File: src/rtl/mem_port_arbiter.sv
// Shares the single core memory port between fetch reads, load reads and the committed-store FIFO drain.
// Committed stores always go ahead of loads; a pipeline flush cancels outstanding speculative reads.
module mem_port_arbiter #(
  parameter bit          FETCH_ALWAYS_WINS = 1'b0,
  parameter int unsigned MEM_TIMEOUT       = 0
) (
  input  logic        clk,
  input  logic        reset,
  input  logic        i_pipeline_flush,
  input  logic        i_fetch_req,
  input  logic [31:0] i_fetch_addr,
  output logic        o_fetch_ack,
  output logic [31:0] o_fetch_data,
  input  logic        i_load_req,
  input  logic [31:0] i_load_addr,
  input  logic [1:0]  i_load_size,
  output logic        o_load_ack,
  output logic [31:0] o_load_data,
  input  logic        i_store_empty,
  input  logic [31:0] i_store_addr,
  input  logic [31:0] i_store_val,
  input  logic [1:0]  i_store_size,
  output logic        o_store_pop,
  output logic        o_mem_valid,
  output logic        o_mem_we,
  output logic [31:0] o_mem_addr,
  output logic [31:0] o_mem_wdata,
  output logic [1:0]  o_mem_size,
  input  logic        i_mem_ready,
  input  logic [31:0] i_mem_rdata,
  output logic        o_bus_error,
  output logic        o_dbg_state,
  output logic [1:0]  o_dbg_owner
);

  typedef enum logic {S_IDLE = 1'b0, S_BUSY = 1'b1} state_t;
  typedef enum logic [1:0] {OWN_FETCH = 2'd0, OWN_LOAD = 2'd1, OWN_STORE = 2'd2} owner_t;

  localparam bit          TIMEOUT_EN  = (MEM_TIMEOUT != 0);
  localparam logic [15:0] TIMEOUT_VAL = 16'(MEM_TIMEOUT);

  state_t      r_state, w_state_next;
  owner_t      r_owner;
  logic        r_last_was_fetch;
  logic        r_cancel;
  logic [31:0] r_addr;
  logic [31:0] r_wdata;
  logic [1:0]  r_size;
  logic        r_we;
  logic [15:0] r_count;

  logic w_fetch_cand, w_store_cand, w_load_cand, w_data_cand;
  logic w_pick_fetch, w_grant, w_busy, w_timeout, w_done, w_finish, w_read_suppress;

  assign w_fetch_cand = i_fetch_req && !i_pipeline_flush;
  assign w_store_cand = !i_store_empty;
  assign w_load_cand  = i_load_req && !i_pipeline_flush;
  assign w_data_cand  = w_store_cand || w_load_cand;
  // Round-robin gives the data side the next slot only right after a fetch grant.
  assign w_pick_fetch = w_fetch_cand && (!w_data_cand || FETCH_ALWAYS_WINS || !r_last_was_fetch);
  assign w_grant      = (r_state == S_IDLE) && (w_fetch_cand || w_data_cand);

  assign w_busy    = (r_state == S_BUSY);
  assign w_timeout = TIMEOUT_EN && w_busy && (r_count == TIMEOUT_VAL);
  assign w_done    = w_busy && !w_timeout && i_mem_ready;
  assign w_finish  = w_done || w_timeout;
  // A flush on the completion cycle itself also swallows the read ack.
  assign w_read_suppress = r_cancel || i_pipeline_flush || reset;

  always_ff @(posedge clk) begin
    if (reset) r_state <= S_IDLE;
    else       r_state <= w_state_next;
  end

  always_comb begin
    w_state_next = r_state;
    o_mem_valid  = 1'b0;
    o_mem_we     = 1'b0;
    o_mem_addr   = 32'd0;
    o_mem_wdata  = 32'd0;
    o_mem_size   = 2'd0;
    o_fetch_ack  = 1'b0;
    o_fetch_data = 32'd0;
    o_load_ack   = 1'b0;
    o_load_data  = 32'd0;
    o_store_pop  = 1'b0;
    o_bus_error  = 1'b0;
    case (r_state)
      S_IDLE: if (w_grant) w_state_next = S_BUSY;
      S_BUSY: begin
        if (w_finish) w_state_next = S_IDLE;
        o_mem_valid = !w_timeout;
        if (o_mem_valid) begin
          o_mem_we    = r_we;
          o_mem_addr  = r_addr;
          o_mem_wdata = r_wdata;
          o_mem_size  = r_size;
        end
        o_bus_error = w_timeout && !reset;
        if (w_finish) begin
          case (r_owner)
            OWN_FETCH: begin
              o_fetch_ack  = !w_read_suppress;
              o_fetch_data = (o_fetch_ack && w_done) ? i_mem_rdata : 32'd0;
            end
            OWN_LOAD: begin
              o_load_ack  = !w_read_suppress;
              o_load_data = (o_load_ack && w_done) ? i_mem_rdata : 32'd0;
            end
            default: o_store_pop = !reset;
          endcase
        end
      end
      default: w_state_next = S_IDLE;
    endcase
  end

  always_ff @(posedge clk) begin
    if (reset) begin
      r_owner          <= OWN_FETCH;
      r_last_was_fetch <= 1'b0;
      r_cancel         <= 1'b0;
      r_addr           <= 32'd0;
      r_wdata          <= 32'd0;
      r_size           <= 2'd0;
      r_we             <= 1'b0;
      r_count          <= 16'd0;
    end else if (w_grant) begin
      r_last_was_fetch <= w_pick_fetch;
      r_cancel         <= 1'b0;
      r_count          <= 16'd0;
      if (w_pick_fetch) begin
        r_owner <= OWN_FETCH;
        r_addr  <= i_fetch_addr;
        r_wdata <= 32'd0;
        r_size  <= 2'd2;
        r_we    <= 1'b0;
      end else if (w_store_cand) begin
        r_owner <= OWN_STORE;
        r_addr  <= i_store_addr;
        r_wdata <= i_store_val;
        r_size  <= i_store_size;
        r_we    <= 1'b1;
      end else begin
        r_owner <= OWN_LOAD;
        r_addr  <= i_load_addr;
        r_wdata <= 32'd0;
        r_size  <= i_load_size;
        r_we    <= 1'b0;
      end
    end else if (w_busy) begin
      if (i_pipeline_flush && r_owner != OWN_STORE) r_cancel <= 1'b1;
      if (TIMEOUT_EN && !i_mem_ready && !w_timeout) r_count <= r_count + 16'd1;
    end
  end

  assign o_dbg_state = r_state;
  assign o_dbg_owner = r_owner;

  // Requesters must hold a read request until its ack unless a flush cancelled it.
  a_req_held: assert property (@(posedge clk) disable iff (reset)
    (w_busy && !r_cancel && !i_pipeline_flush && r_owner != OWN_STORE) |->
    ((r_owner == OWN_FETCH) ? i_fetch_req : i_load_req));

endmodule
File: config.mk
export PLATFORM = ihp-sg13g2
export DESIGN_NAME = mem_port_arbiter
export DESIGN_NICKNAME = d
export VERILOG_FILES = /design/src/rtl/mem_port_arbiter.sv
export SDC_FILE = /design/constraint.sdc
export NUM_CORES = 1
export LEC_CHECK = 0
export ABC_AREA = 1
export BUFFER_PORTS_ARGS = -buffer_cell sg13g2_buf_4
export CAP_MARGIN = 15
export CORE_MARGIN = 22
export CORE_UTILIZATION = 50
export DETAILED_ROUTE_END_ITERATION = 8
export PLACE_DENSITY = 0.88
export SLEW_MARGIN = 20
export SYNTH_ARGS = -nofsm -noshare
export SYNTH_HDL_FRONTEND = slang
export SYNTH_SLANG_ARGS = --single-unit
File: constraint.sdc
create_clock -name clk -period 1.5 [get_ports clk]
set_input_delay 0.15 -clock clk [delete_from_list [all_inputs] [get_ports clk]]
set_output_delay 0.15 -clock clk [all_outputs]
set_load 0.01 [all_outputs]
After elaboration in Yosys (flattened, before gate mapping)
Cells that the tools add are included.
- register bits after elaboration: 72
- latch bits: 0
- bits in writable memories: 0
- bits in read-only memories: 0
- output and inout bits: 139
- logic and storage cells: 67
- memories: 0
- add/sub/neg operators: 0
- multiply operators: 0
- divide/modulo/power cells: 0
- $lt $le $gt $ge: 0
- eq/ne operators: 2
- shift-type cells: 0
- muxes and demuxes: 34
- bitwise operators: 1
- reductions and logical operators: 22
- operator list (cell ; number):
    2-to-1 mux 32 bit ; 13
    2-to-1 mux 1 bit ; 15
    2-to-1 mux 2 bit ; 5
    logical AND 1 bit ; 7
    logical NOT 1 bit ; 6
    logical OR 1 bit ; 5
    OR reduction 2 bit ; 2
    == test 2 x 1 -> 1 bit, second input constant ; 1
    logical NOT 2 bit ; 1
    != test 2 bit, second input constant ; 1
    case mux 1 bit (2 select lines) ; 1
    AND reduction 2 bit ; 1
    inverter 1 bit ; 1

Depth between registers and ports, before layout
Gate-level depths: netlist of the first run.
- depth in word-level cells: 8
- mapped depth: 11

Least setup slack after synthesis of the first run
OpenSTA, ideal clock, no wires.
- path kind: reg2out
- start point: reg r_state, in the netlist o_dbg_state
- end point: out o_fetch_data[10]
- arrival: 952 ps
- setup slack: 398 ps
- cell stages (with the launch flop): 9
- path buffers: 2
- path through: dfrbpq_1 > buf_8 > inv_2 > nor4_1 > nand3_1 > nor2_1 > inv_2 > buf_4 > nor2_1
- cells in the longest elaborated chain, start to end: 6
- ends and longest elaborated chain (item ; RTL line ; RTL):
    start, declared ; 42 ; state_t r_state, w_state_next;
    start signal, assigned ; 72 ; else r_state <= w_state_next;
    logical AND 1 bit ; 65 ; assign w_done = w_busy && !w_timeout && i_mem_ready;
    logical AND 1 bit ; 104 ; o_fetch_data = (o_fetch_ack && w_done) ? i_mem_rdata : 32'd0;
    2-to-1 mux 32 bit ; 104 ;
    2-to-1 mux 32 bit ; 101 ; case (r_owner)
    2-to-1 mux 32 bit ; 100 ; if (w_finish) begin
    2-to-1 mux 32 bit (*) ; 88 ; case (r_state)
    end, declared ; 13 ; output logic [31:0] o_fetch_data,
Every way passes the cells marked *; elsewhere a longest branch is shown, timed or not.

Worst setup path in the final report of the first run
- start point: reg r_state, in the netlist o_dbg_state
- end point: out o_load_data[24]
- cells in the longest elaborated chain, start to end: 6
- ends and longest elaborated chain (item ; RTL line ; RTL):
    logical AND 1 bit ; 65 ;
    logical AND 1 bit ; 108 ; o_load_data = (o_load_ack && w_done) ? i_mem_rdata : 32'd0;
    2-to-1 mux 32 bit ; 108 ;
    2-to-1 mux 32 bit ; 101 ;
    2-to-1 mux 32 bit ; 100 ;
    2-to-1 mux 32 bit (*) ; 88 ;
    end, declared ; 18 ; output logic [31:0] o_load_data,
Marked as above.

==> flow_metrics.env, run 1 <==
export IMPL_detailedRoute_firstPassIterationCount=5
export IMPL_critical_path_required_ps=1350
export IMPL_clock_skew_ps=9.05
export IMPL_final_power_mw=5.25
export IMPL_clkLatencyLatePin_ps=340
export IMPL_result_of_the_run="finished with violations"
export IMPL_ir_worst_vdd_mv=12.0
export IMPL_cp_max_fo=8
export IMPL_hpwlAfterDp_mm=24.9
export IMPL_placedInstanceArea_um2=13500
export IMPL_setup_total_negative_slack_ps=-5230
export IMPL_grt_util_all_layers_pct=13.7
export IMPL_portBuffers=308
export IMPL_floorplan_die_area_um2=30600
export IMPL_arrival_ps=1500
export IMPL_most_common_library_cell_in_the_layout_ignoring_fill_and_taps="sg13g2_buf_4"
export IMPL_synth_largest_area_cell="sg13g2_dfrbpq_1"
export IMPL_rsz0062_at_grt="yes"
export IMPL_clockRootBuffer="sg13g2_buf_4"
export IMPL_wire_per_inst_um=32.1
export IMPL_flow_area_growth_from_synthesis_pct=76.8
export IMPL_io_pin_count=310
export IMPL_max_clock_path_buffers=2
export IMPL_clock_sinks=71
export IMPL_count_of_synthesis_stage_warnings_from_yosys=1
export IMPL_netlist_top_cells_area="sg13g2_dfrbpq_1, sg13g2_nand2_1, sg13g2_inv_1, sg13g2_nor2_1, sg13g2_o21ai_1"
export IMPL_mean_number_of_vias_per_cell=5.67
export IMPL_r2r_end="o_dbg_owner[1]"
export IMPL_failed_checks="fanout limit, setup timing"
export IMPL_layout_core_utilization_pct=90.2
export IMPL_grt_first_pass_wirelength_mm=45.8
export IMPL_syn_area_per_cell_um2=11.6
export IMPL_place_congestion=0.633
export IMPL_startpoint_type="flip-flop"
export IMPL_timing_max_transition_violations_final=0
export IMPL_final_min_period_over_clock_period_pct=110
export IMPL_critical_path_reg2reg_startpoint="o_dbg_state"
export IMPL_n_fill_cell=470
export IMPL_num_tap_cells=0
export IMPL_synth_top_cell_area_share_pct=40.6
export IMPL_hold_violation_count_in_the_final_report=0
export IMPL_initial_utilization_pct=51.0
export IMPL_yosys_cell_types_count=22
export IMPL_rows=34
export IMPL_core_region_area_um2=16800
export IMPL_layout_common_cells="sg13g2_buf_4, sg13g2_nand2_1, sg13g2_inv_1"
export IMPL_clock_tree_from_tritoncts="done"
export IMPL_power_density_nw_per_um2=347
export IMPL_reg2reg_slack_ps=110
export IMPL_min_delay_worst_endpoint="r_wdata[3]"
export IMPL_timing_worst_slew_pin_value_ps=267
export IMPL_clk_transition_reported_paths_ps=40
export IMPL_first_global_vias=5940
export IMPL_fin_area_um2=15100
export IMPL_drt_antenna_violating_nets=0
export IMPL_route_vias_total=6864
export IMPL_worstRegToRegCells=7
export IMPL_worstPathBufferInverterCount=5
export IMPL_grt_antenna_before_repair=0
export IMPL_max_freq_mhz=607
export IMPL_worstSetupEndpointType="primary output"
export IMPL_share_of_the_yosys_chip_area_belonging_to_registers_pct=40.6
export IMPL_critical_path_cell_chain="inv_4 -> nor4_2 -> nand3_1 -> nor2_2 -> inv_4 -> buf_16 -> buf_8 -> nor2_2 -> buf_4"
export IMPL_globalRouteOverflowTotal=0
export IMPL_cts_inserted_buffers=17
export IMPL_nets=1375
export IMPL_drc=0
export IMPL_antennaDiodeCount=0
export IMPL_slew_limit_headroom_pct=89.3
export IMPL_critical_path_top_delay_family="simple AND/OR/NAND/NOR gates"
export IMPL_die_w_um=175
export IMPL_setup_worst_path_class="flip-flop to primary output"
export IMPL_layout_drive_gt1_share_pct=34.4
export IMPL_critPathSlowestCell="sg13g2_dfrbpq_2"
export IMPL_setup_viol=63
export IMPL_period_needed_ps=1650
export IMPL_die_h_um=175
export IMPL_pin_count_of_the_biggest_net_entering_global_routing=17
export IMPL_netlist_area_um2=8560
export IMPL_min_path_type="input port to flip-flop"
export IMPL_fanout_violations=1
export IMPL_timing_max_cap_violations=0
export IMPL_pre_cts_slack_ps=165
export IMPL_yosys_register_bits=71
export IMPL_hp_start="i_store_val[3]"
export IMPL_drt_initial_drc_count=500
export IMPL_total_leakage_power_nw=287
export IMPL_hold_path_depth=3
export IMPL_worst_slack_ps=-148
export IMPL_cts_htree_levels=4
export IMPL_synthesis_instances=739
export IMPL_critical_path_max_stage_delay_ps=210
export IMPL_route_final_wire_length_mm=38.8
==> layer usage <==
metal   GRT usage, %  wire (um)
Metal2          35.8      19100
Metal3          20.1      15200
Metal4         0.726       4580
Metal5             0         19
==> per-stage QoR <==
stage	std cells	hold WS [ps]
after floorplan	809	260
after CTS	1194	1.31
after global placement	1139	278
after detailed placement	1139	283
after global routing	1211	13.4
final	1211	19.6
==> sequential cells by signal, indices dropped and copies added (netlist names) <==
name / flops
r_addr: 32
r_last_was_fetch: 1
o_dbg_owner: 2
r_size: 2
r_wdata: 32
o_dbg_state: 1
r_cancel: 1
==> cell usage after synthesis, drive strengths merged <==
cell type	count
a21oi	8
buf	49
dfrbpq	71
inv	157
nand2	193
nand2b	2
nand3	36
nor2	113
nor2b	24
nor3	2
nor4	1
o21ai	81
tiehi	1
tielo	1
==> how the worst max path moves through the flow <==
| stage | start | to | slack (ps) | cells past startpoint |
|---|---|---|---|---|
| floorplan | o_dbg_state | o_fetch_data[10] | 400 | 8 |
| global placement | i_pipeline_flush | o_dbg_owner[1] | 220 | 10 |
| detailed placement | i_pipeline_flush | o_dbg_owner[0] | 160 | 10 |
| CTS | o_dbg_state | o_load_data[17] | -1 | 9 |
| global route | o_dbg_state | o_load_data[24] | -250 | 9 |
| finish | o_dbg_state | o_load_data[24] | -150 | 9 |
==> area by class of cell <==
class / instances / area, um^2 / share of cell area, %
Timing Repair Buffer: 425 / 5960 / 39.4
Inverter: 157 / 882 / 5.83
Multi-Input combinational cell: 460 / 3850 / 25.4
Sequential cell: 71 / 3480 / 23.0
Tie cell: 72 / 523 / 3.45
Clock buffer: 17 / 392 / 2.59
Clock inverter: 9 / 49.0 / 0.324
==> power breakdown <==
group	total [mW]	switching, mW	internal (mW)
clock	1.43	0.610	0.822
combinational	1.02	0.515	0.504
sequential	2.80	0.0603	2.74
total	5.25	1.19	4.07
==> logic make-up (layout without fill, tap and decap cells) <==
family / Yosys count / in the layout / synth area share, %
AO/OA/AOI/OAI: 89 / 89 / 9.49
AND/OR/NAND/NOR: 371 / 371 / 33.1
buffers and inverters: 206 / 608 / 16.7
flip-flops: 71 / 71 / 40.6
other: 2 / 72 / 0.169
==> tightest hold or removal path, stage by stage <==
cell and delay (ps):
sg13g2_buf_4 60, sg13g2_inv_1 30, sg13g2_o21ai_1 70
==> repair_timing <==
action	in CTS	in global routing
setup buffers	6	14
endpoints found under the hold margin	23	5
hold buffers	23	5
setup endpoints to repair	61	77
gates resized for setup	15	98
pin swaps	2	8
Note: power is estimated with default switching activity, not from simulation.
==> run 2, diff against run 1 <==
==> constraint.sdc (replaced) <==
create_clock -name clk -period 1.95 [get_ports clk]
set_input_delay 0.195 -clock clk [delete_from_list [all_inputs] [get_ports clk]]
set_output_delay 0.195 -clock clk [all_outputs]
set_load 0.01 [all_outputs]
==> flow_metrics.env, run 2 (synthesis gave the netlist of run 1 again) <==
export IMPL_sw_frac_of_total_pct=19.8
export IMPL_num_tap_cells=0
export IMPL_placed_cells_incl_taps=1127
export IMPL_fin_area_um2=13900
export IMPL_nets=1317
export IMPL_reg_top3="r_addr (32), r_wdata (32)"
export IMPL_reg2reg_slack_ps=470
export IMPL_globalRouteOverflowTotal=0
export IMPL_timing_max_transition_violations_final=0
export IMPL_worstRegToRegCells=8
export IMPL_min_path_type="input port to flip-flop"
export IMPL_dr_max_layer_used="Metal4"
export IMPL_clock_skew_ps=4.17
export IMPL_place_congestion=0.627
export IMPL_clock_sinks=71
export IMPL_n_fill_cell=711
export IMPL_clockRootBuffer="sg13g2_buf_4"
export IMPL_drt_antenna_violating_nets=0
export IMPL_total_leakage_power_nw=306
export IMPL_route_final_wire_length_mm=28.1
export IMPL_rows=34
export IMPL_wire_per_inst_um=24.4
export IMPL_arrival_ps=1590
export IMPL_hold_path_depth=2
export IMPL_die_h_um=175
export IMPL_floorplan_die_area_um2=30600
export IMPL_power_internal_mw=3.08
export IMPL_power_density_nw_per_um2=277
export IMPL_fanout_violations=1
export IMPL_layout_common_cells="sg13g2_buf_4, sg13g2_nand2_1, sg13g2_inv_1"
export IMPL_total_switching_power_mw=0.758
export IMPL_slew_limit_headroom_pct=85.4
export IMPL_drc=0
export IMPL_setup_worst_path_class="flip-flop to primary output"
export IMPL_clkLatencyLatePin_ps=330
export IMPL_min_delay_worst_endpoint="o_dbg_state"
export IMPL_power_frac_clock_pct=26.9
export IMPL_cts_post_setup_buffers_inserted=0
export IMPL_mean_number_of_vias_per_cell=4.80
export IMPL_most_common_library_cell_in_the_layout_ignoring_fill_and_taps="sg13g2_buf_4"
export IMPL_result_of_the_run="finished with violations"
export IMPL_final_min_period_over_clock_period_pct=91.7
export IMPL_critical_path_reg2reg_startpoint="o_dbg_state"
export IMPL_layout_core_utilization_pct=82.6
export IMPL_wl_metal2_mm=15.0
export IMPL_antennaDiodeCount=0
export IMPL_startpoint_type="flip-flop"
export IMPL_cp_max_fo=8
export IMPL_cts_inserted_buffers=17
export IMPL_hold_violation_count_in_the_final_report=0
export IMPL_placedInstanceArea_um2=13400
export IMPL_initial_utilization_pct=51.0
export IMPL_worstSetupEndpointType="primary output"
export IMPL_die_w_um=175
export IMPL_hpwlAfterDp_mm=24.5
export IMPL_critical_path_required_ps=1750
export IMPL_critPathSlowestCell="sg13g2_dfrbpq_2"
export IMPL_io_pin_count=310
export IMPL_route_vias_total=5532
export IMPL_multi_input_comb_area_um2=3650
export IMPL_critical_path_max_stage_delay_ps=220
export IMPL_grt_first_pass_wirelength_mm=42.1
export IMPL_detailedRoute_firstPassIterationCount=4
export IMPL_portBuffers=308
export IMPL_detailroute_wirelength_metal3_mm=12.4
export IMPL_layout_drive_gt1_share_pct=29.6
export IMPL_flow_area_growth_from_synthesis_pct=61.9
export IMPL_final_cells=1153
export IMPL_hp_start="reset"
export IMPL_drt_initial_drc_count=268
export IMPL_final_seq_area_um2=3480
export IMPL_failed_checks="fanout limit"
export IMPL_cpMostUsedCell="sg13g2_inv_2"
export IMPL_r2r_end="r_addr[31]"
export IMPL_critical_path_cell_chain="inv_2 -> nor4_1 -> nand3_1 -> nor2_2 -> inv_2 -> buf_2 -> buf_1 -> nor2_1 -> buf_4"
export IMPL_final_power_mw=3.84
export IMPL_first_global_vias=5741
export IMPL_max_freq_mhz=559
export IMPL_max_clock_path_buffers=2
export IMPL_period_needed_ps=1790
export IMPL_pin_count_of_the_biggest_net_entering_global_routing=17
export IMPL_timing_max_cap_violations=0
export IMPL_core_region_area_um2=16800
export IMPL_sequentialPowerShare_pct=56.1
export IMPL_setup_viol=0
export IMPL_comb_power_share_pct=17.0
export IMPL_grt_antenna_before_repair=0
export IMPL_timing_worst_slew_pin_value_ps=366
export IMPL_cts_htree_levels=4
export IMPL_ir_worst_vdd_mv=11.2
export IMPL_grt_util_all_layers_pct=12.5
export IMPL_clk_transition_reported_paths_ps=30
export IMPL_dr_wl_metal4_um=817
export IMPL_clock_tree_from_tritoncts="done"
==> run 2: stage by stage <==
step	worst slack (ps)	TNS, ps	hold slack, ps
4_1_cts	146	0	7.34
5_1_grt	-48.8	-151	12.7
2_1_floorplan	803	0	267
6_report	161	0	22.5
3_5_place_dp	351	0	282
3_3_place_gp	468	0	277
==> run 2: routing by layer <==
layer / global-route usage, % / vias to the layer above
Metal3: 19.7 / 110
Metal5: 0 / -
Metal2: 31.6 / 2448
Metal1: - / 2974
Metal4: 0.267 / 0
==> run 2: final cells by class <==
type	instances	area share, %
repair buffers	367	35.4
tie cells	72	3.77
multi-input cells	460	26.3
clock inverters	9	0.353
clock buffers	17	2.83
inverters	157	6.28
flip-flops and latches	71	25.1
==> run 2: critical path, delay by kind of cell (launching register included) <==
family	cells	cell delay, ps
and+or+nand+nor	4	530
DFF	1	220
buffers and inverters	5	520
==> run 2: how the worst max path moves through the flow <==
| stage | start | endpoint | slack, ps | depth (start not counted) |
|---|---|---|---|---|
| after detailed placement | i_pipeline_flush | r_addr[19] | 350 | 11 |
| after global routing | o_dbg_state | o_fetch_data[30] | -50 | 9 |
| final | o_dbg_state | o_fetch_data[30] | 160 | 9 |
| after floorplan | o_dbg_state | o_fetch_data[10] | 800 | 8 |
| after global placement | i_pipeline_flush | r_addr[31] | 470 | 11 |
| after CTS | o_dbg_state | o_fetch_data[18] | 150 | 9 |
==> run 2: repair_timing <==
item | CTS | global route
setup endpoints to repair | 0 | 14
hold buffers | 0 | 0
resized for setup | 0 | 4
==> run 2: power by group through the flow <==
stage	Sequential, mW	Combinational (mW)	Clock, mW
floorplan	2.15	0.320	0
global placement	2.17	0.633	0
detailed placement	2.17	0.645	0
CTS	2.15	0.651	1.05
global route	2.16	0.724	1.11
finish	2.15	0.653	1.03
==> run 3, diff against run 2 <==
--- a/config.mk
+++ b/config.mk
@@ -12,6 +12,7 @@
 export CORE_UTILIZATION = 50
 export DETAILED_ROUTE_END_ITERATION = 8
 export PLACE_DENSITY = 0.88
+export RECOVER_POWER = 100
 export SLEW_MARGIN = 20
 export SYNTH_ARGS = -nofsm -noshare
 export SYNTH_HDL_FRONTEND = slang
==> flow_metrics.env, run 3 (synthesis gave the netlist of run 1 again) <==
export IMPL_hpwlAfterDp_mm=24.5
export IMPL_rows=34
export IMPL_setup_viol=0
export IMPL_timing_max_transition_violations_final=0
export IMPL_route_vias_total=5518
export IMPL_cts_htree_levels=4
export IMPL_failed_checks="fanout limit"
export IMPL_total_switching_power_mw=0.760
export IMPL_wire_per_inst_um=24.5
export IMPL_cts_post_setup_buffers_inserted=0
export IMPL_critical_path_cell_chain="inv_2 -> nor4_1 -> nand3_1 -> nor2_2 -> inv_2 -> buf_2 -> buf_1 -> nor2_1 -> buf_4"
export IMPL_pin_count_of_the_biggest_net_entering_global_routing=17
export IMPL_timing_worst_slew_pin_value_ps=370
export IMPL_power_frac_clock_pct=27.0
export IMPL_hold_path_depth=2
export IMPL_sw_frac_of_total_pct=19.8
export IMPL_n_fill_cell=714
export IMPL_globalRouteOverflowTotal=0
export IMPL_worstSetupEndpointType="primary output"
export IMPL_nets=1317
export IMPL_clockRootBuffer="sg13g2_buf_4"
export IMPL_arrival_ps=1590
export IMPL_fanout_violations=1
export IMPL_max_clock_path_buffers=2
export IMPL_route_final_wire_length_mm=28.2
export IMPL_clkLatencyLatePin_ps=330
export IMPL_fin_hold_ws_ps=19.0
export IMPL_detailedRoute_firstPassIterationCount=4
export IMPL_grt_antenna_before_repair=0
export IMPL_die_w_um=175
export IMPL_core_region_area_um2=16800
export IMPL_grt_first_pass_wirelength_mm=42.1
export IMPL_clock_skew_ps=4.44
export IMPL_first_global_vias=5741
export IMPL_mean_number_of_vias_per_cell=4.79
export IMPL_critical_path_required_ps=1750
export IMPL_initial_utilization_pct=51.0
export IMPL_critical_path_depth=9
export IMPL_cts_inserted_buffers=17
export IMPL_clock_sinks=71
export IMPL_clk_transition_reported_paths_ps=30
export IMPL_io_pin_count=310
export IMPL_reg_top3="r_addr (32), r_wdata (32)"
export IMPL_drc=0
export IMPL_antennaDiodeCount=0
export IMPL_most_common_library_cell_in_the_layout_ignoring_fill_and_taps="sg13g2_buf_4"
export IMPL_max_freq_mhz=559
export IMPL_timing_max_cap_violations=0
export IMPL_final_min_period_over_clock_period_pct=91.8
export IMPL_critical_path_max_stage_delay_ps=220
export IMPL_critical_path_top_delay_family="simple AND/OR/NAND/NOR gates"
export IMPL_num_tap_cells=0
export IMPL_layout_common_cells="sg13g2_buf_4, sg13g2_nand2_1, sg13g2_inv_1"
export IMPL_worst_slack_ps=160
export IMPL_worstPathBufferInverterCount=5
export IMPL_total_leakage_power_nw=307
export IMPL_cpMostUsedCell="sg13g2_inv_2"
export IMPL_portBuffers=308
export IMPL_pre_cts_slack_ps=351
export IMPL_power_density_nw_per_um2=277
export IMPL_clock_tree_from_tritoncts="done"
export IMPL_wl_metal2_mm=15.2
export IMPL_layout_drive_gt1_share_pct=29.1
export IMPL_hold_violation_count_in_the_final_report=0
export IMPL_min_path_type="input port to flip-flop"
export IMPL_flow_area_growth_from_synthesis_pct=61.6
export IMPL_floorplan_die_area_um2=30600
export IMPL_multi_input_comb_area_um2=3640
export IMPL_cp_max_fo=8
export IMPL_drt_antenna_violating_nets=0
export IMPL_critPathSlowestCell="sg13g2_dfrbpq_2"
export IMPL_period_needed_ps=1790
export IMPL_power_internal_mw=3.07
export IMPL_comb_power_share_pct=17.0
export IMPL_drt_initial_drc_count=263
export IMPL_grt_util_all_layers_pct=12.5
export IMPL_sequentialPowerShare_pct=56.1
export IMPL_final_seq_area_um2=3480
export IMPL_slew_limit_headroom_pct=85.3
export IMPL_startpoint_type="flip-flop"
export IMPL_dr_wl_metal4_um=623
export IMPL_final_power_mw=3.83
export IMPL_place_congestion=0.627
export IMPL_setup_worst_path_class="flip-flop to primary output"
export IMPL_ir_worst_vdd_mv=11.2
export IMPL_die_h_um=175
export IMPL_detailroute_wirelength_metal3_mm=12.4
export IMPL_worstRegToRegCells=8
export IMPL_setup_total_negative_slack_ps=0
export IMPL_result_of_the_run="finished with violations"
-- run 3: layout make-up --
class	count	area share [%]
sequential	71	25.1
tie	72	3.78
timing repair buffer	367	35.3
clock inverter	9	0.354
inverter	157	6.29
multi-input combinational	460	26.3
clock buffer	17	2.83
-- run 3: metrics by stage --
stage / utilization [%] / std cells / instance area [um^2]
5_1_grt: 82.5 / 1153 / 13800
3_5_place_dp: 80.0 / 1127 / 13400
2_1_floorplan: - / 809 / 9070
4_1_cts: 82.6 / 1153 / 13900
3_3_place_gp: 80.0 / 1127 / 13400
6_report: 82.5 / 1153 / 13800
-- run 3: worst paths after layout --
kind	startpoint	end	slack (ps)
worst max-delay path	o_dbg_state	o_fetch_data[30]	160
worst min-delay path	reset	o_dbg_state	20
worst max register to register	o_dbg_state	r_addr[31]	480
worst min register to register	r_wdata[13]	r_wdata[13]	290
-- run 3: routing by layer --
metal / track usage, % / up-vias / share of wire, %
Metal2: 31.6 / 2450 / 54
Metal5: 0 / - / 0
Metal4: 0.267 / 0 / 2.2
Metal1: - / 2970 / -
Metal3: 19.7 / 98 / 44
-- run 3: power groups by stage --
stage / Sequential [mW] / Clock, mW / Combinational (mW)
2_1_floorplan: 2.15 / 0 / 0.320
3_3_place_gp: 2.17 / 0 / 0.633
3_5_place_dp: 2.17 / 0 / 0.645
4_1_cts: 2.15 / 1.05 / 0.651
5_1_grt: 2.16 / 1.11 / 0.721
6_report: 2.15 / 1.03 / 0.651
-- run 3: timing repair --
| item | CTS | global route |
|---|---|---|
| resized for setup | 0 | 4 |
| hold endpoints to repair | 0 | 0 |
| hold buffers | 0 | 0 |
| setup endpoints to repair | 0 | 14 |
